File: src/rtl/imem_loader.sv
`default_nettype none
// ============================================================================
// Module   : imem_loader
// Purpose  : Instruction-memory write initiator. Receives a byte stream over
//            valid/ready, reads a 32-bit little-endian word count, then writes
//            that many little-endian words sequentially from BASEADDR. The
//            core is held in reset until the image is complete.
// Revision : 1.0 - initial release
// ============================================================================
module imem_loader #(
  parameter int                AWIDTH    = 32,
  parameter int                DWIDTH    = 32,
  parameter logic [AWIDTH-1:0] BASEADDR  = 32'h01000000,
  parameter int                MAX_WORDS = 1024
) (
  input  logic              clk,
  input  logic              rst,
  input  logic [7:0]        byte_i,
  input  logic              byte_valid_i,
  output logic              byte_ready_o,
  output logic [AWIDTH-1:0] addr_o,
  output logic [DWIDTH-1:0] data_o,
  output logic              write_en_o,
  output logic              read_en_o,
  output logic              core_rst_o,
  output logic              done_o,
  output logic              error_o
);

  localparam int                CW          = $clog2(MAX_WORDS + 1);
  localparam logic [31:0]       C_MAX_N     = 32'(MAX_WORDS);
  localparam logic [AWIDTH-1:0] C_ADDR_STEP = AWIDTH'(4);

  localparam logic [2:0] C_ST_HDR   = 3'd0;
  localparam logic [2:0] C_ST_LOAD  = 3'd1;
  localparam logic [2:0] C_ST_WRITE = 3'd2;
  localparam logic [2:0] C_ST_DONE  = 3'd3;
  localparam logic [2:0] C_ST_ERR   = 3'd4;

  logic [2:0]        state_q,    state_d;
  logic [1:0]        byte_idx_q, byte_idx_d;
  logic [23:0]       asm_q,      asm_d;       // bytes 0..2 of the current group
  logic [31:0]       len_q,      len_d;
  logic [CW-1:0]     word_cnt_q, word_cnt_d;
  logic [AWIDTH-1:0] addr_q,     addr_d;
  logic [DWIDTH-1:0] data_q,     data_d;

  logic        w_xfer;
  logic        w_group_end;
  logic [31:0] w_word;
  logic [CW-1:0] w_cnt_inc;
  logic        w_last_word;

  assign w_xfer      = byte_valid_i && byte_ready_o;
  assign w_group_end = w_xfer && (byte_idx_q == 2'd3);
  // The 4th byte completes the word straight from the input, saving a cycle.
  assign w_word      = {byte_i, asm_q};
  assign w_cnt_inc   = word_cnt_q + CW'(1);
  assign w_last_word = (32'(w_cnt_inc) == len_q);

  // State register; rst takes priority over any concurrent byte transfer.
  always_ff @(posedge clk) begin
    if (rst) state_q <= C_ST_HDR;
    else     state_q <= state_d;
  end

  // Next-state logic.
  always_comb begin
    state_d = state_q;
    case (state_q)
      C_ST_HDR: begin
        if (w_group_end) begin
          if (w_word == 32'd0)        state_d = C_ST_DONE;
          else if (w_word > C_MAX_N)  state_d = C_ST_ERR;
          else                        state_d = C_ST_LOAD;
        end
      end
      C_ST_LOAD:  if (w_group_end) state_d = C_ST_WRITE;
      C_ST_WRITE: state_d = w_last_word ? C_ST_DONE : C_ST_LOAD;
      C_ST_DONE:  state_d = C_ST_DONE;
      C_ST_ERR:   state_d = C_ST_ERR;
      default:    state_d = C_ST_HDR;
    endcase
  end

  // Outputs decoded from state; ready is also forced low while rst is high.
  always_comb begin
    byte_ready_o = 1'b0;
    write_en_o   = 1'b0;
    core_rst_o   = 1'b1;
    done_o       = 1'b0;
    error_o      = 1'b0;
    case (state_q)
      C_ST_HDR, C_ST_LOAD: byte_ready_o = !rst;
      C_ST_WRITE:          write_en_o   = 1'b1;
      C_ST_DONE: begin
        core_rst_o = 1'b0;
        done_o     = 1'b1;
      end
      C_ST_ERR:            error_o      = 1'b1;
      default:             byte_ready_o = 1'b0;
    endcase
  end

  assign read_en_o = 1'b0;
  assign addr_o    = addr_q;
  assign data_o    = data_q;

  // Datapath next values: byte assembly, length capture, word/address stepping.
  always_comb begin
    byte_idx_d = byte_idx_q;
    asm_d      = asm_q;
    len_d      = len_q;
    word_cnt_d = word_cnt_q;
    addr_d     = addr_q;
    data_d     = data_q;
    if (w_xfer) begin
      byte_idx_d = byte_idx_q + 2'd1;
      case (byte_idx_q)
        2'd0:    asm_d[7:0]   = byte_i;
        2'd1:    asm_d[15:8]  = byte_i;
        2'd2:    asm_d[23:16] = byte_i;
        default: asm_d        = asm_q;
      endcase
    end
    if (w_group_end && (state_q == C_ST_HDR))  len_d  = w_word;
    if (w_group_end && (state_q == C_ST_LOAD)) data_d = w_word;
    if (state_q == C_ST_WRITE) begin
      word_cnt_d = w_cnt_inc;
      addr_d     = addr_q + C_ADDR_STEP;
    end
  end

  // Datapath registers; reset discards any partial word and the counters.
  always_ff @(posedge clk) begin
    if (rst) begin
      byte_idx_q <= 2'd0;
      asm_q      <= 24'd0;
      len_q      <= 32'd0;
      word_cnt_q <= '0;
      addr_q     <= BASEADDR;
      data_q     <= '0;
    end else begin
      byte_idx_q <= byte_idx_d;
      asm_q      <= asm_d;
      len_q      <= len_d;
      word_cnt_q <= word_cnt_d;
      addr_q     <= addr_d;
      data_q     <= data_d;
    end
  end

endmodule
`default_nettype wire
File: config.mk
export PLATFORM = asap7
export DESIGN_NAME = imem_loader
export DESIGN_NICKNAME = d
export VERILOG_FILES = /design/src/rtl/imem_loader.sv
export SDC_FILE = /design/constraint.sdc
export NUM_CORES = 1
export LEC_CHECK = 0
export ABC_AREA = 1
export BUFFER_PORTS_ARGS = -buffer_cell BUFx2_ASAP7_75t_R
export CORE_UTILIZATION = 60
export CORNER = WC
export CTS_CLUSTER_SIZE = 25
export DETAILED_ROUTE_END_ITERATION = 10
export PLACE_DENSITY_LB_ADDON = 0.05
export SLEW_MARGIN = 25
export SYNTH_ARGS = -nofsm -noshare
export SYNTH_HDL_FRONTEND = slang
export SYNTH_SLANG_ARGS = --single-unit
File: constraint.sdc
# times in ps, capacitances in fF
create_clock -name clk -period 490 [get_ports clk]
set_input_delay 24.5 -clock clk [delete_from_list [all_inputs] [get_ports clk]]
set_output_delay 24.5 -clock clk [all_outputs]
set_load 2 [all_outputs]
==> results of run 1 <==
-- tightest hold or removal path: cells and delay by family --
family	cells	cell delay, ps
buf+inv	3	81
compound gates	1	47
-- placed cells by master, fill, tap and decap left out, drive strengths merged --
| master | Yosys | routed |
|---|---|---|
| BUF | 141 | 142 |
| OAI21 | 20 | 20 |
| OAI22 | 1 | 1 |
| OA21 | 9 | 9 |
| XNOR2 | 1 | 1 |
| OR5 | 1 | 1 |
| INV | 132 | 140 |
| AOI22 | 1 | 1 |
| AOI21 | 24 | 24 |
| DFFHQN | 134 | 134 |
| NOR2 | 61 | 61 |
| NAND3 | 10 | 10 |
| AND2 | 13 | 13 |
| OR4 | 5 | 5 |
| OR3 | 5 | 5 |
| AND5 | 4 | 4 |
| CKINVDC | 0 | 1 |
| XOR2 | 4 | 4 |
| AND4 | 18 | 18 |
| OA211 | 99 | 99 |
| NOR3 | 3 | 3 |
| AO21 | 19 | 19 |
| AND3 | 35 | 35 |
| TIELO | 1 | 3 |
| AOI211 | 2 | 2 |
| NAND2 | 143 | 143 |
-- routing by layer --
layer	global-route usage	part of all wire	wire (um)	vias up
M1	-	-	-	2782
M2	0.217	0.39	709	3575
M3	0.208	0.52	939	340
M4	0.0335	0.072	131	71
M5	0.0191	0.021	39	0
M6	0	0	0	0
M7	0	0	0	-
-- final cells by class --
cell class / instances / share of cell area
multi-input combinational: 478 / 0.435
tap: 96 / 0.0251
tie: 3 / 0.00118
clock inverter: 9 / 0.0104
sequential: 134 / 0.350
timing repair buffer: 120 / 0.0855
inverter: 132 / 0.0521
clock buffer: 22 / 0.0406
-- kinds of logic (layout without fill, tap and decap cells) --
kind of cell,after synthesis,count (layout),synth area share
AO/OA/AOI/OAI,175,175,0.191
other,1,3,0.000419
XOR/XNOR,5,5,0.00768
buffers and inverters,273,283,0.160
flip-flops,134,134,0.374
AND/OR/NAND/NOR,298,298,0.267
-- flip-flops by register name, summed over array words and instances, names as in the netlist --
name        cells
byte_idx_q      2
len_q          32
word_cnt_q     11
addr_o         30
data_o         32
state_q         3
asm_q          24
-- timing repair --
action	CTS	global route
setup buffers	0	0
hold buffers	19	0
endpoints found under the hold margin	20	0
-- power by group through the flow --
stage / Clock [mW] / Combinational (mW) / Sequential (mW)
after global routing: 0.282 / 0.0276 / 0.260
after floorplan: 0 / 0.0217 / 0.269
after CTS: 0.273 / 0.0253 / 0.260
after detailed placement: 0 / 0.0232 / 0.269
final: 0.271 / 0.0263 / 0.260
after global placement: 0 / 0.0232 / 0.269
-- through the flow --
| stage | cells | setup slack, ps | hold WS [ps] | cell area (sq um) | utilization |
|---|---|---|---|---|---|
| after floorplan | 888 | 45.3 | 37.6 | 105 | - |
| after global placement | 942 | 42.7 | 85.0 | 104 | 0.611 |
| after detailed placement | 942 | 34.1 | 86.0 | 104 | 0.611 |
| after CTS | 992 | 24.6 | 5.84 | 111 | 0.653 |
| after global routing | 994 | 3.39 | 3.81 | 112 | 0.657 |
| final | 994 | 28.4 | 10.1 | 112 | 0.657 |
-- worst paths after layout --
| check | to | slack [ps] | start | cells past startpoint |
|---|---|---|---|---|
| worst max-delay path | state_q[1]$_SDFFE_PP0P_ | 28 | word_cnt_q[2]$_SDFFE_PP0P_ | 10 |
| worst min-delay path | len_q[31]$_SDFFE_PP0P_ | 10 | byte_i[7] | 4 |
| worst max register to register | state_q[1]$_SDFFE_PP0P_ | 28 | word_cnt_q[2]$_SDFFE_PP0P_ | 10 |
| worst min register to register | addr_o[9]$_SDFFE_PP0P_ | 86 | addr_o[9]$_SDFFE_PP0P_ | 1 |
==> flow_summary.html, run 1 <==
<table>
<tr><th>Metric</th><th>Value</th></tr>
<tr><th colspan="2">Pwr</th></tr>
<tr><td>Total power consumption of the routed design</td><td>0.558 mW</td></tr>
<tr><td>Power density relative to cell area</td><td>4990 mW/mm^2</td></tr>
<tr><td>VDD IR max</td><td>1.99 mV</td></tr>
<tr><td>Sequential fraction of design power</td><td>0.467</td></tr>
<tr><td>Internal Power</td><td>0.431 mW</td></tr>
<tr><td>Share of total power consumed by net switching</td><td>0.225</td></tr>
<tr><td>Part of the power in combinational logic</td><td>0.047</td></tr>
<tr><td>NetSw</td><td>0.125 mW</td></tr>
<tr><td>Proportion of power drawn by the clock network</td><td>0.486</td></tr>
<tr><td>Total leakage power</td><td>1560 nW</td></tr>
<tr><th colspan="2">Global routing</th></tr>
<tr><td>Total GRT Usage</td><td>0.0987</td></tr>
<tr><td>Maximum number of pins on one net before global-route repair</td><td>120</td></tr>
<tr><td>Via count of the first global-routing pass</td><td>6,316</td></tr>
<tr><td>Global route total overflow</td><td>0</td></tr>
<tr><td>First-pass GRT wire length</td><td>2.96 mm</td></tr>
<tr><th colspan="2">Floorplan</th></tr>
<tr><td>Die X-Extent</td><td>15.2 um</td></tr>
<tr><td># IOs</td><td>81</td></tr>
<tr><td>Count of standard-cell rows</td><td>48</td></tr>
<tr><td>Die H</td><td>15.2 um</td></tr>
<tr><td>Total die area</td><td>231 sq um</td></tr>
<tr><td>Starting Density</td><td>0.614</td></tr>
<tr><td>Placeable core region</td><td>170 sq um</td></tr>
<tr><th colspan="2">Detailed routing</th></tr>
<tr><td>Routed vias/inst</td><td>6.81</td></tr>
<tr><td>Count of unresolved DRC violations after routing</td><td>0</td></tr>
<tr><td>Detailed Route WL</td><td>1.82 mm</td></tr>
<tr><td>DRT iter0 DRCs</td><td>209</td></tr>
<tr><td>Antenna Nets Post-Route</td><td>0</td></tr>
<tr><td>1st-pass router iterations</td><td>4</td></tr>
<tr><td>Number of vias in the routed layout</td><td>6,768</td></tr>
<tr><td>Wire length per cell after detailed routing</td><td>1.83 um</td></tr>
<tr><th colspan="2">Clocking</th></tr>
<tr><td>Insertion delay to the later sink of the worst-skew pair</td><td>124 ps</td></tr>
<tr><td>CTS H-Tree Depth</td><td>4</td></tr>
<tr><td>Clock-pin slew reported for the worst setup and hold paths after clock tree synthesis</td><td>24 ps</td></tr>
<tr><td>Count of cells resized by post-cts repair</td><td>0</td></tr>
<tr><td>Clock tree from TritonCTS</td><td>done</td></tr>
<tr><td>Buffer depth of the longest clock path</td><td>2</td></tr>
<tr><td>Number of buffers inserted during clock tree synthesis</td><td>17</td></tr>
<tr><td>Number of clock sinks</td><td>134</td></tr>
<tr><td>Clk root buf</td><td>BUFx4</td></tr>
<tr><th colspan="2">Synthesis</th></tr>
<tr><td>Library cell with the largest summed area after synthesis</td><td>DFFHQNx1</td></tr>
<tr><td>Async set-or-reset flop fraction in the synthesized netlist</td><td>0</td></tr>
<tr><td>Number of different library cells in the post-synthesis netlist</td><td>33</td></tr>
<tr><td>Synth Cell Area</td><td>104 sq um</td></tr>
<tr><td>Area share of the largest cell type after synthesis</td><td>0.374</td></tr>
<tr><td>Avg Inst Size Synth</td><td>0.118 sq um</td></tr>
<tr><td>Share of the yosys chip area belonging to registers</td><td>0.374</td></tr>
<tr><td>Most instantiated library cell after synthesis</td><td>NAND2x1</td></tr>
<tr><td>Yosys reg bits</td><td>134</td></tr>
<tr><td>Synth Instances</td><td>886</td></tr>
<tr><td>Top cells by area in the synthesized netlist</td><td>DFFHQNx1, NAND2x1, OA211x2</td></tr>
<tr><td>Most frequently used flop master after synthesis</td><td>DFFHQNx1</td></tr>
<tr><td>List of most frequent post-synthesis cells</td><td>NAND2x1, DFFHQNx1, INVx1</td></tr>
<tr><td>Warnings, synthesis</td><td>1</td></tr>
<tr><th colspan="2">Setup path</th></tr>
<tr><td>CP Capture Type</td><td>register</td></tr>
<tr><td>Worst Path Required</td><td>602 ps</td></tr>
<tr><td>CP Buf/Inv Count</td><td>1</td></tr>
<tr><td>Series of cell instances along the critical path</td><td>NOR3x2 &gt; NAND3x1 &gt; BUFx2 &gt; OAI21x1 &gt; NAND2x1 &gt; XNOR2x2 &gt; NAND2x1 &gt; NOR2x1 &gt; NAND2x1 &gt; AOI21x1</td></tr>
<tr><td>Family with the most delay on the worst path</td><td>simple AND/OR/NAND/NOR gates</td></tr>
<tr><td>Maximum single-stage delay on the critical path</td><td>112 ps</td></tr>
<tr><td>Slowest library cell on the worst path</td><td>DFFHQNx1</td></tr>
<tr><td>Kind of critical path</td><td>reg -&gt; reg</td></tr>
<tr><td>Crit-path max FO</td><td>10</td></tr>
<tr><td>Crit-path most repeated cell</td><td>NAND2x1</td></tr>
<tr><td>Arrival time at the worst endpoint</td><td>574 ps</td></tr>
<tr><td>Critical path startpoint category</td><td>register</td></tr>
<tr><th colspan="2">Timing</th></tr>
<tr><td>Unrepaired setup endpoints after global routing</td><td>false</td></tr>
<tr><td>Final Hold Viols</td><td>0</td></tr>
<tr><td>Slew Limit Fails</td><td>0</td></tr>
<tr><td>Rel. slew slack</td><td>0.506</td></tr>
<tr><td>Setup-failing EPs final</td><td>0</td></tr>
<tr><td>Fin crit period</td><td>462 ps</td></tr>
<tr><td>Share of the clock period used by the worst path after layout</td><td>0.942</td></tr>
<tr><td>Maximum operating frequency</td><td>2.17 GHz</td></tr>
<tr><td>Final total negative setup slack</td><td>0 ps</td></tr>
<tr><td>Worst slew pin tran</td><td>158 ps</td></tr>
<tr><td>Final worst clock skew</td><td>8.67 ps</td></tr>
<tr><th colspan="2">Place</th></tr>
<tr><td>Count of input and output buffers</td><td>77</td></tr>
<tr><td>Detail Placement HPWL</td><td>1.32 mm</td></tr>
<tr><td>Global placement routability congestion</td><td>0.554</td></tr>
<tr><th colspan="2">Cells and area</th></tr>
<tr><td>Fill cells</td><td>912</td></tr>
<tr><td>Storage element area</td><td>39.1 sq um</td></tr>
<tr><td>Footprint of the multi-input gates</td><td>48.6 sq um</td></tr>
<tr><td>Number of nets in the final layout</td><td>897</td></tr>
<tr><td>Fraction of layout instances using a drive strength above 1</td><td>0.317</td></tr>
<tr><td>Number of antenna diodes</td><td>0</td></tr>
<tr><td>Layout area overhead</td><td>6.90%</td></tr>
<tr><th colspan="2">Hold path</th></tr>
<tr><td>Path class of the lowest-slack min-delay path</td><td>in -&gt; reg</td></tr>
<tr><th colspan="2">Run</th></tr>
<tr><td>Max-Cap Viols</td><td>0</td></tr>
<tr><th colspan="2">Run status</th></tr>
<tr><td>Outcome</td><td>completed</td></tr>
</table>
No activity file was read; power rests on OpenSTA's default activity.
==> inputs of run 2 (changes only) <==
--- a/config.mk
+++ b/config.mk
@@ -9,6 +9,7 @@
 export BUFFER_PORTS_ARGS = -buffer_cell BUFx2_ASAP7_75t_R
 export CORE_UTILIZATION = 60
 export CORNER = WC
+export CTS_BUF_LIST = BUFx8_ASAP7_75t_R
 export CTS_CLUSTER_SIZE = 25
 export DETAILED_ROUTE_END_ITERATION = 10
 export PLACE_DENSITY_LB_ADDON = 0.05
==> run 2 against run 1 <==
Routed wire length is 0.60% lower. Flip-flop and latch count did not move. Final area is 1.7% lower. Global-route usage down 0.14 points. Sequential power hardly changed. Clock skew down 1.7 ps. Final cell count fell by 1.0%. Register-to-register slack hardly changed. Sequential share of layout area is 0.59 points higher. Critical path type unchanged.
==> flow_summary.html, run 2 (synthesized netlist as in run 1, its figures left out) <==
<table>
<tr><th>Metric</th><th>Value</th></tr>
<tr><th colspan="2">Run status</th></tr>
<tr><td>Outcome</td><td>completed</td></tr>
<tr><th colspan="2">Hold path</th></tr>
<tr><td>Path class of the lowest-slack min-delay path</td><td>in -&gt; reg</td></tr>
<tr><td>Worst Min Path Start</td><td>byte_i[7]</td></tr>
<tr><td>Destination of the worst hold path</td><td>data_o[31]$_SDFFE_PP0P_</td></tr>
<tr><td>Hold Crit Depth</td><td>3 (-1)</td></tr>
<tr><th colspan="2">Detailed routing</th></tr>
<tr><td>DRT iter0 DRCs</td><td>171 (-18%)</td></tr>
<tr><td>Detailed Route WL</td><td>1.81 mm (-0.60%)</td></tr>
<tr><td>Antenna Nets Post-Route</td><td>0 (unchanged)</td></tr>
<tr><td>Wire length per cell after detailed routing</td><td>1.84 um (+0.41%)</td></tr>
<tr><td>1st-pass router iterations</td><td>4 (unchanged)</td></tr>
<tr><td>Number of vias in the routed layout</td><td>6,720 (-0.71%)</td></tr>
<tr><td>Routed vias/inst</td><td>6.83 (+0.30%)</td></tr>
<tr><td>Count of unresolved DRC violations after routing</td><td>0 (unchanged)</td></tr>
<tr><th colspan="2">Floorplan</th></tr>
<tr><td>Starting Density</td><td>0.614 (unchanged)</td></tr>
<tr><td>Die H</td><td>15.2 um (unchanged)</td></tr>
<tr><td>Placeable core region</td><td>170 sq um (unchanged)</td></tr>
<tr><td>Die X-Extent</td><td>15.2 um (unchanged)</td></tr>
<tr><td>Total die area</td><td>231 sq um (unchanged)</td></tr>
<tr><td># IOs</td><td>81 (unchanged)</td></tr>
<tr><td>Count of standard-cell rows</td><td>48 (unchanged)</td></tr>
<tr><th colspan="2">Global routing</th></tr>
<tr><td>Total GRT Usage</td><td>0.0973 (-0.00137)</td></tr>
<tr><td>Global route total overflow</td><td>0 (unchanged)</td></tr>
<tr><td>First-pass GRT wire length</td><td>2.92 mm (-1.3%)</td></tr>
<tr><td>Via count of the first global-routing pass</td><td>6,243 (-1.2%)</td></tr>
<tr><td>Fraction of M4 tracks used by global routing</td><td>0.0328 (-0.000687)</td></tr>
<tr><td>Maximum number of pins on one net before global-route repair</td><td>120 (unchanged)</td></tr>
<tr><td>Grt M2 use</td><td>0.213 (-0.00348)</td></tr>
<tr><td>Peak-usage layer in the global routing report</td><td>M2</td></tr>
<tr><td>Global Route M3 Usage</td><td>0.205 (-0.00331)</td></tr>
<tr><th colspan="2">Setup path</th></tr>
<tr><td>Kind of critical path</td><td>reg -&gt; reg</td></tr>
<tr><td>CP Capture Type</td><td>register</td></tr>
<tr><td>Crit-path most repeated cell</td><td>NOR2x1</td></tr>
<tr><td>Reg2Reg Launch Point</td><td>word_cnt_q[2]$_SDFFE_PP0P_</td></tr>
<tr><td>Number of cells on the worst reg-to-reg path</td><td>10 (unchanged)</td></tr>
<tr><td>Maximum single-stage delay on the critical path</td><td>112 ps (about the same)</td></tr>
<tr><td>Crit-path max FO</td><td>10 (unchanged)</td></tr>
<tr><td>R2r endpoint</td><td>state_q[1]$_SDFFE_PP0P_</td></tr>
<tr><td>Family with the most delay on the worst path</td><td>simple AND/OR/NAND/NOR gates</td></tr>
<tr><td>Critical path startpoint category</td><td>register</td></tr>
<tr><td>Series of cell instances along the critical path</td><td>NOR3x2 &gt; NAND3x1 &gt; BUFx2 &gt; NOR2x1 &gt; NAND3x1 &gt; AOI21x1 &gt; NOR2x1 &gt; NOR2x1 &gt; NAND2x1 &gt; AOI21x1</td></tr>
<tr><td>R2R Setup Slk</td><td>30 ps (about the same)</td></tr>
<tr><td>Arrival time at the worst endpoint</td><td>541 ps (-32 ps)</td></tr>
<tr><td>Slowest library cell on the worst path</td><td>DFFHQNx1</td></tr>
<tr><td>CP Buf/Inv Count</td><td>1 (unchanged)</td></tr>
<tr><td>Worst Path Required</td><td>571 ps (-31 ps)</td></tr>
<tr><th colspan="2">Clocking</th></tr>
<tr><td>Clock-pin slew reported for the worst setup and hold paths after clock tree synthesis</td><td>25 ps (about the same)</td></tr>
<tr><td>Buffer depth of the longest clock path</td><td>2 (unchanged)</td></tr>
<tr><td>Hold-fix buffers at CTS</td><td>9 (-10)</td></tr>
<tr><td>Number of buffers inserted during clock tree synthesis</td><td>17 (unchanged)</td></tr>
<tr><td>Clk root buf</td><td>BUFx8</td></tr>
<tr><td>Insertion delay to the later sink of the worst-skew pair</td><td>91 ps (-33 ps)</td></tr>
<tr><td>CTS H-Tree Depth</td><td>4 (unchanged)</td></tr>
<tr><td>Count of cells resized by post-cts repair</td><td>0 (unchanged)</td></tr>
<tr><td>Clock tree from TritonCTS</td><td>done</td></tr>
<tr><td>Number of clock sinks</td><td>134 (unchanged)</td></tr>
<tr><td>Number of post-CTS setup repair buffers</td><td>0 (unchanged)</td></tr>
<tr><th colspan="2">Timing</th></tr>
<tr><td>Setup-failing EPs final</td><td>0 (unchanged)</td></tr>
<tr><td>Hold Worst Slack</td><td>15.7 ps (+5.57 ps)</td></tr>
<tr><td>Final total negative setup slack</td><td>0 ps (unchanged)</td></tr>
<tr><td>Share of the clock period used by the worst path after layout</td><td>0.940 (-0.00237)</td></tr>
<tr><td>Worst slew pin tran</td><td>160 ps (+1.59 ps)</td></tr>
<tr><td>Final worst clock skew</td><td>6.92 ps (-1.74 ps)</td></tr>
<tr><td>Final Hold Viols</td><td>0 (unchanged)</td></tr>
<tr><td>Unrepaired setup endpoints after global routing</td><td>false</td></tr>
<tr><td>Maximum operating frequency</td><td>2.17 GHz (+0.25%)</td></tr>
<tr><td>Slew Limit Fails</td><td>0 (unchanged)</td></tr>
<tr><td>Rel. slew slack</td><td>0.501 (-0.00498)</td></tr>
<tr><td>Fin crit period</td><td>460 ps (-1.16 ps)</td></tr>
<tr><th colspan="2">Cells and area</th></tr>
<tr><td>Layout area overhead</td><td>5.12%</td></tr>
<tr><td>Most used cells in the layout excluding fill and tap cells</td><td>NAND2x1, DFFHQNx1, INVx1</td></tr>
<tr><td>Most common cell after layout, fill and taps aside</td><td>NAND2x1</td></tr>
<tr><td>Fraction of layout instances using a drive strength above 1</td><td>0.310 (-0.00769)</td></tr>
<tr><td>Number of standard cells in the layout, taps in and fillers out</td><td>984 (-1.0%)</td></tr>
<tr><td>Number of antenna diodes</td><td>0 (unchanged)</td></tr>
<tr><td>Number of nets in the final layout</td><td>887 (-1.1%)</td></tr>
<tr><th colspan="2">Pwr</th></tr>
<tr><td>Internal Power</td><td>0.378 mW (-12%)</td></tr>
<tr><td>Proportion of power drawn by the clock network</td><td>0.428 (-0.058)</td></tr>
<tr><td>Power density relative to cell area</td><td>4550 mW/mm^2 (-9.0%)</td></tr>
<tr><td>NetSw</td><td>0.120 mW (-4.2%)</td></tr>
<tr><td>Part of the power in combinational logic</td><td>0.051 (+0.004)</td></tr>
<tr><td>Sequential fraction of design power</td><td>0.521 (+0.054)</td></tr>
<tr><td>Total leakage power</td><td>1520 nW (-2.6%)</td></tr>
<tr><td>VDD IR max</td><td>2.20 mV (+10%)</td></tr>
<tr><td>Share of total power consumed by net switching</td><td>0.241 (+0.0159)</td></tr>
<tr><th colspan="2">Place</th></tr>
<tr><td>Placed instance count</td><td>942 (unchanged)</td></tr>
<tr><td>Global placement routability congestion</td><td>0.554 (unchanged)</td></tr>
<tr><td>Count of input and output buffers</td><td>77 (unchanged)</td></tr>
<tr><td>Detail Placement HPWL</td><td>1.32 mm (unchanged)</td></tr>
<tr><th colspan="2">Run</th></tr>
<tr><td>Max-Cap Viols</td><td>0 (unchanged)</td></tr>
</table>
## run 2: changes by cell type in the layout (fill, tap and decap cells not counted), sizes merged
cell and change:
BUF -14, INV +4
## run 2: metrics by stage
stage                     instance area [sq um]   util  setup WS (ps)  total power, mW
after global routing                        110  0.646           4.66            0.510
final                                       110  0.646           29.5            0.499
after CTS                                   109  0.642           26.4            0.500
after detailed placement                    104  0.611           34.1            0.292
after floorplan                             105      -           45.3            0.291
after global placement                      104  0.611           42.7            0.292
## run 2: worst register-to-register path: cells and delay by family (launching register included)
kind	cells	stage delay (ps)
flip-flops	1	112
AO/OA/AOI/OAI	2	42
AND/OR/NAND/NOR	7	233
buffers and inverters	1	66
## run 2: worst max-delay path by stage
stage                                          start                      end  slack [ps]  cells past startpoint
after detailed placement  word_cnt_q[2]$_SDFFE_PP0P_  state_q[1]$_SDFFE_PP0P_          34                     10
final                     word_cnt_q[2]$_SDFFE_PP0P_  state_q[1]$_SDFFE_PP0P_          30                     10
after CTS                 word_cnt_q[2]$_SDFFE_PP0P_  state_q[1]$_SDFFE_PP0P_          26                     10
after global routing      word_cnt_q[2]$_SDFFE_PP0P_  state_q[1]$_SDFFE_PP0P_           5                     10
after global placement       state_q[1]$_SDFFE_PP0P_  data_o[24]$_SDFFE_PP0P_          43                      9
after floorplan              state_q[1]$_SDFFE_PP0P_  addr_o[29]$_SDFFE_PP0P_          45                      8
## run 2: metal layers
layer	routed length [um]	part of all wire
M7	0	0
M3	937	0.52
M2	700	0.39
M5	46	0.025
M6	0	0
M4	124	0.069
## run 2: cell type report
type	instances	area, sq um
tie cells	3	0.131
repair buffers	110	8.82
clock buffers	18	3.15
well taps	96	2.80
flip-flops and latches	134	39.1
clock inverters	13	1.43
fillers	922	60.3
inverters	132	5.82
multi-input cells	478	48.6
## run 2: power by group through the flow
stage,logic [mW],registers [mW],clock network [mW]
2_1_floorplan,0.0217,0.269,0
3_3_place_gp,0.0232,0.269,0
3_5_place_dp,0.0232,0.269,0
4_1_cts,0.0242,0.260,0.216
5_1_grt,0.0265,0.260,0.223
6_report,0.0253,0.260,0.214
==> inputs of run 3 (changes only) <==
--- a/config.mk
+++ b/config.mk
@@ -6,14 +6,13 @@
 export NUM_CORES = 1
 export LEC_CHECK = 0
 export ABC_AREA = 1
-export BUFFER_PORTS_ARGS = -buffer_cell BUFx2_ASAP7_75t_R
 export CORE_UTILIZATION = 60
 export CORNER = WC
 export CTS_BUF_LIST = BUFx8_ASAP7_75t_R
 export CTS_CLUSTER_SIZE = 25
 export DETAILED_ROUTE_END_ITERATION = 10
+export DONT_BUFFER_PORTS = 1
 export PLACE_DENSITY_LB_ADDON = 0.05
-export SLEW_MARGIN = 25
 export SYNTH_ARGS = -nofsm -noshare
 export SYNTH_HDL_FRONTEND = slang
 export SYNTH_SLANG_ARGS = --single-unit
==> run 3 against run 2 <==
Count of clock-buffer cells in the layout fell by 1. Setup slack worse by 3.1 ps. Largest power group unchanged. Routed wire length is 3.3% higher.
==> flow_summary.html, run 3 (synthesized netlist as in run 1, its figures left out) <==
<table>
<tr><th>Metric</th><th>Value</th></tr>
<tr><th colspan="2">Pwr</th></tr>
<tr><td>VDD IR max</td><td>2.48 mV (+13%)</td></tr>
<tr><td>Total power consumption of the routed design</td><td>0.495 mW (-0.80%)</td></tr>
<tr><td>Total leakage power</td><td>1380 nW (-8.8%)</td></tr>
<tr><td>Power density relative to cell area</td><td>4700 mW/mm^2 (+3.4%)</td></tr>
<tr><th colspan="2">Setup path</th></tr>
<tr><td>Crit-path most repeated cell</td><td>NOR2x1</td></tr>
<tr><td>Startpoint of the most critical setup path</td><td>word_cnt_q[2]$_SDFFE_PP0P_</td></tr>
<tr><td>CP Capture Type</td><td>register</td></tr>
<tr><td>Count of cell instances traversed by the critical path</td><td>10 (unchanged)</td></tr>
<tr><td>Family with the most delay on the worst path</td><td>simple AND/OR/NAND/NOR gates</td></tr>
<tr><td>Worst Path Required</td><td>571 ps (about the same)</td></tr>
<tr><td>Kind of critical path</td><td>reg -&gt; reg</td></tr>
<tr><td>R2r endpoint</td><td>state_q[1]$_SDFFE_PP0P_</td></tr>
<tr><td>R2R Setup Slk</td><td>26 ps (-3 ps)</td></tr>
<tr><td>Series of cell instances along the critical path</td><td>NOR3x2 &gt; NAND3x1 &gt; BUFx2 &gt; NOR2x1 &gt; NAND3x1 &gt; AOI21x1 &gt; NOR2x1 &gt; NOR2x1 &gt; NAND2x1 &gt; AOI21x1</td></tr>
<tr><td>Reg2Reg Launch Point</td><td>word_cnt_q[2]$_SDFFE_PP0P_</td></tr>
<tr><td>Maximum single-stage delay on the critical path</td><td>113 ps (about the same)</td></tr>
<tr><td>Arrival time at the worst endpoint</td><td>544 ps (+3 ps)</td></tr>
<tr><td>Crit-path max FO</td><td>10 (unchanged)</td></tr>
<tr><td>Number of cells on the worst reg-to-reg path</td><td>10 (unchanged)</td></tr>
<tr><td>Slowest library cell on the worst path</td><td>DFFHQNx1</td></tr>
<tr><td>CP Buf/Inv Count</td><td>1 (unchanged)</td></tr>
<tr><td>Crit path capture</td><td>state_q[1]$_SDFFE_PP0P_</td></tr>
<tr><td>Critical path startpoint category</td><td>register</td></tr>
<tr><th colspan="2">Timing</th></tr>
<tr><td>Share of the clock period used by the worst path after layout</td><td>0.946 (+0.00628)</td></tr>
<tr><td>Fin crit period</td><td>464 ps (+3.08 ps)</td></tr>
<tr><td>Hold Worst Slack</td><td>3.68 ps (-12.0 ps)</td></tr>
<tr><td>Final worst clock skew</td><td>8.37 ps (+1.45 ps)</td></tr>
<tr><td>Maximum operating frequency</td><td>2.16 GHz (-0.66%)</td></tr>
<tr><td>Setup-failing EPs final</td><td>0 (unchanged)</td></tr>
<tr><td>Rel. slew slack</td><td>0.377 (-0.124)</td></tr>
<tr><td>Final total negative setup slack</td><td>0 ps (unchanged)</td></tr>
<tr><td>Slew Limit Fails</td><td>0 (unchanged)</td></tr>
<tr><td>Final Hold Viols</td><td>0 (unchanged)</td></tr>
<tr><td>Worst slew pin tran</td><td>200 ps (+39.7 ps)</td></tr>
<tr><td>Unrepaired setup endpoints after global routing</td><td>false</td></tr>
<tr><th colspan="2">Place</th></tr>
<tr><td>Global placement routability congestion</td><td>0.560 (+1.2%)</td></tr>
<tr><td>Placed Instance Area</td><td>98.6 sq um (-5.1%)</td></tr>
<tr><td>Count of input and output buffers</td><td>0 (-100%)</td></tr>
<tr><td>Detail Placement HPWL</td><td>1.33 mm (+0.93%)</td></tr>
<tr><th colspan="2">Cells and area</th></tr>
<tr><td>Fraction of layout instances using a drive strength above 1</td><td>0.260 (-0.0494)</td></tr>
<tr><td>Most common cell after layout, fill and taps aside</td><td>NAND2x1</td></tr>
<tr><td>Total non-filler cell area in the finished layout</td><td>105 sq um (-4.1%)</td></tr>
<tr><td>Number of antenna diodes</td><td>0 (unchanged)</td></tr>
<tr><td>Most used cells in the layout excluding fill and tap cells</td><td>NAND2x1, DFFHQNx1, INVx1</td></tr>
<tr><td>Layout area overhead</td><td>0.852%</td></tr>
<tr><td>Number of nets in the final layout</td><td>829 (-6.5%)</td></tr>
<tr><td>Fill cells</td><td>893 (-3.1%)</td></tr>
<tr><th colspan="2">Floorplan</th></tr>
<tr><td>Count of standard-cell rows</td><td>48 (unchanged)</td></tr>
<tr><td># IOs</td><td>81 (unchanged)</td></tr>
<tr><td>Starting Density</td><td>0.614 (unchanged)</td></tr>
<tr><td>Placeable core region</td><td>170 sq um (unchanged)</td></tr>
<tr><td>Die H</td><td>15.2 um (unchanged)</td></tr>
<tr><td>Die X-Extent</td><td>15.2 um (unchanged)</td></tr>
<tr><td>Total die area</td><td>231 sq um (unchanged)</td></tr>
<tr><th colspan="2">Hold path</th></tr>
<tr><td>Path class of the lowest-slack min-delay path</td><td>in -&gt; reg</td></tr>
<tr><td>Hold Crit Depth</td><td>3 (unchanged)</td></tr>
<tr><th colspan="2">Clocking</th></tr>
<tr><td>Number of clock sinks</td><td>134 (unchanged)</td></tr>
<tr><td>Number of post-CTS setup repair buffers</td><td>0 (unchanged)</td></tr>
<tr><td>Buffer depth of the longest clock path</td><td>2 (unchanged)</td></tr>
<tr><td>Clock-pin slew reported for the worst setup and hold paths after clock tree synthesis</td><td>24 ps (about the same)</td></tr>
<tr><td>Number of buffers inserted during clock tree synthesis</td><td>17 (unchanged)</td></tr>
<tr><td>CTS H-Tree Depth</td><td>4 (unchanged)</td></tr>
<tr><td>Clk root buf</td><td>BUFx8</td></tr>
<tr><td>Insertion delay to the later sink of the worst-skew pair</td><td>92 ps (about the same)</td></tr>
<tr><td>Clock tree from TritonCTS</td><td>done</td></tr>
<tr><th colspan="2">Detailed routing</th></tr>
<tr><td>Number of vias in the routed layout</td><td>6,593 (-1.9%)</td></tr>
<tr><td>Detailed Route WL</td><td>1.87 mm (+3.3%)</td></tr>
<tr><td>Wire length per cell after detailed routing</td><td>2.02 um (+9.7%)</td></tr>
<tr><td>M4 wire len</td><td>130 um (+4.8%)</td></tr>
<tr><td>M3 routed WL</td><td>934 um (-0.32%)</td></tr>
<tr><td>Count of unresolved DRC violations after routing</td><td>0 (unchanged)</td></tr>
<tr><td>M2 routed wirelength after detailed routing</td><td>740 um (+5.7%)</td></tr>
<tr><td>Routed vias/inst</td><td>7.12 (+4.3%)</td></tr>
<tr><td>DRT iter0 DRCs</td><td>182 (+6.4%)</td></tr>
<tr><td>Antenna Nets Post-Route</td><td>0 (unchanged)</td></tr>
<tr><td>1st-pass router iterations</td><td>4 (unchanged)</td></tr>
<tr><th colspan="2">Run</th></tr>
<tr><td>Max-Cap Viols</td><td>0 (unchanged)</td></tr>
<tr><th colspan="2">Global routing</th></tr>
<tr><td>First-pass GRT wire length</td><td>3.00 mm (+2.7%)</td></tr>
<tr><td>Total GRT Usage</td><td>0.101 (+0.00372)</td></tr>
<tr><td>Via count of the first global-routing pass</td><td>6,176 (-1.1%)</td></tr>
<tr><td>Maximum number of pins on one net before global-route repair</td><td>103 (-14%)</td></tr>
<tr><td>Global route total overflow</td><td>0 (unchanged)</td></tr>
<tr><th colspan="2">Run status</th></tr>
<tr><td>Outcome</td><td>completed</td></tr>
</table>
[run 3: worst min path at each step]
stage / startpoint / to / slack (ps)
2_1_floorplan: rst / addr_o[16]$_SDFFE_PP0P_ / 38
3_3_place_gp: rst / addr_o[19]$_SDFFE_PP0P_ / 19
3_5_place_dp: rst / addr_o[19]$_SDFFE_PP0P_ / 20
4_1_cts: byte_i[1] / asm_q[1]$_SDFFE_PP0P_ / 0.005
6_report: byte_i[5] / asm_q[5]$_SDFFE_PP0P_ / 4
5_1_grt: byte_i[5] / asm_q[13]$_SDFFE_PP0P_ / 1
[run 3: metrics by stage]
stage | instances | util | setup slack (ps)
final | 926 | 0.619 | 26.4
after global routing | 926 | 0.619 | 8.38
after CTS | 925 | 0.619 | 27.1
after detailed placement | 866 | 0.580 | 33.2
after global placement | 866 | 0.580 | 42.7
after floorplan | 888 | - | 45.3
[run 3: where the power goes]
part	internal [mW]	switching (mW)
combinational	0.00947	0.0136
clock	0.104	0.107
sequential	0.258	0.00145
[run 3: area by class of cell]
class	count	area, sq um	area share
Sequential cell	134	39.1	0.371
Timing Repair Buffer	52	4.29	0.0407
Tap cell	96	2.80	0.0266
Inverter	132	5.82	0.0552
Tie cell	3	0.131	0.00125
Clock buffer	17	2.97	0.0282
Multi-Input combinational cell	478	48.6	0.461
Clock inverter	14	1.68	0.0159
[run 3: metal layers]
metal,GRT usage,share of wire,up-vias
M6,0,0,0
M7,0,0,-
M2,0.226,0.40,3590
M1,-,-,2646
M5,0.0247,0.033,0
M3,0.207,0.50,291
M4,0.0338,0.070,66
[run 3: worst reg2reg max path, stage delays in order, from the launching register on]
cell and delay (ps):
DFFHQNx1 113, NOR3x2 45, NAND3x1 35, BUFx2 67, NOR2x1 52, NAND3x1 38
AOI21x1 25, NOR2x1 20, NOR2x1 20, NAND2x1 23, AOI21x1 15
[run 3: what timing repair did]
| action | in CTS | in global routing |
|---|---|---|
| hold endpoints to repair | 44 | 1 |
| hold buffers | 28 | 1 |
| gates resized for setup | 0 | 0 |
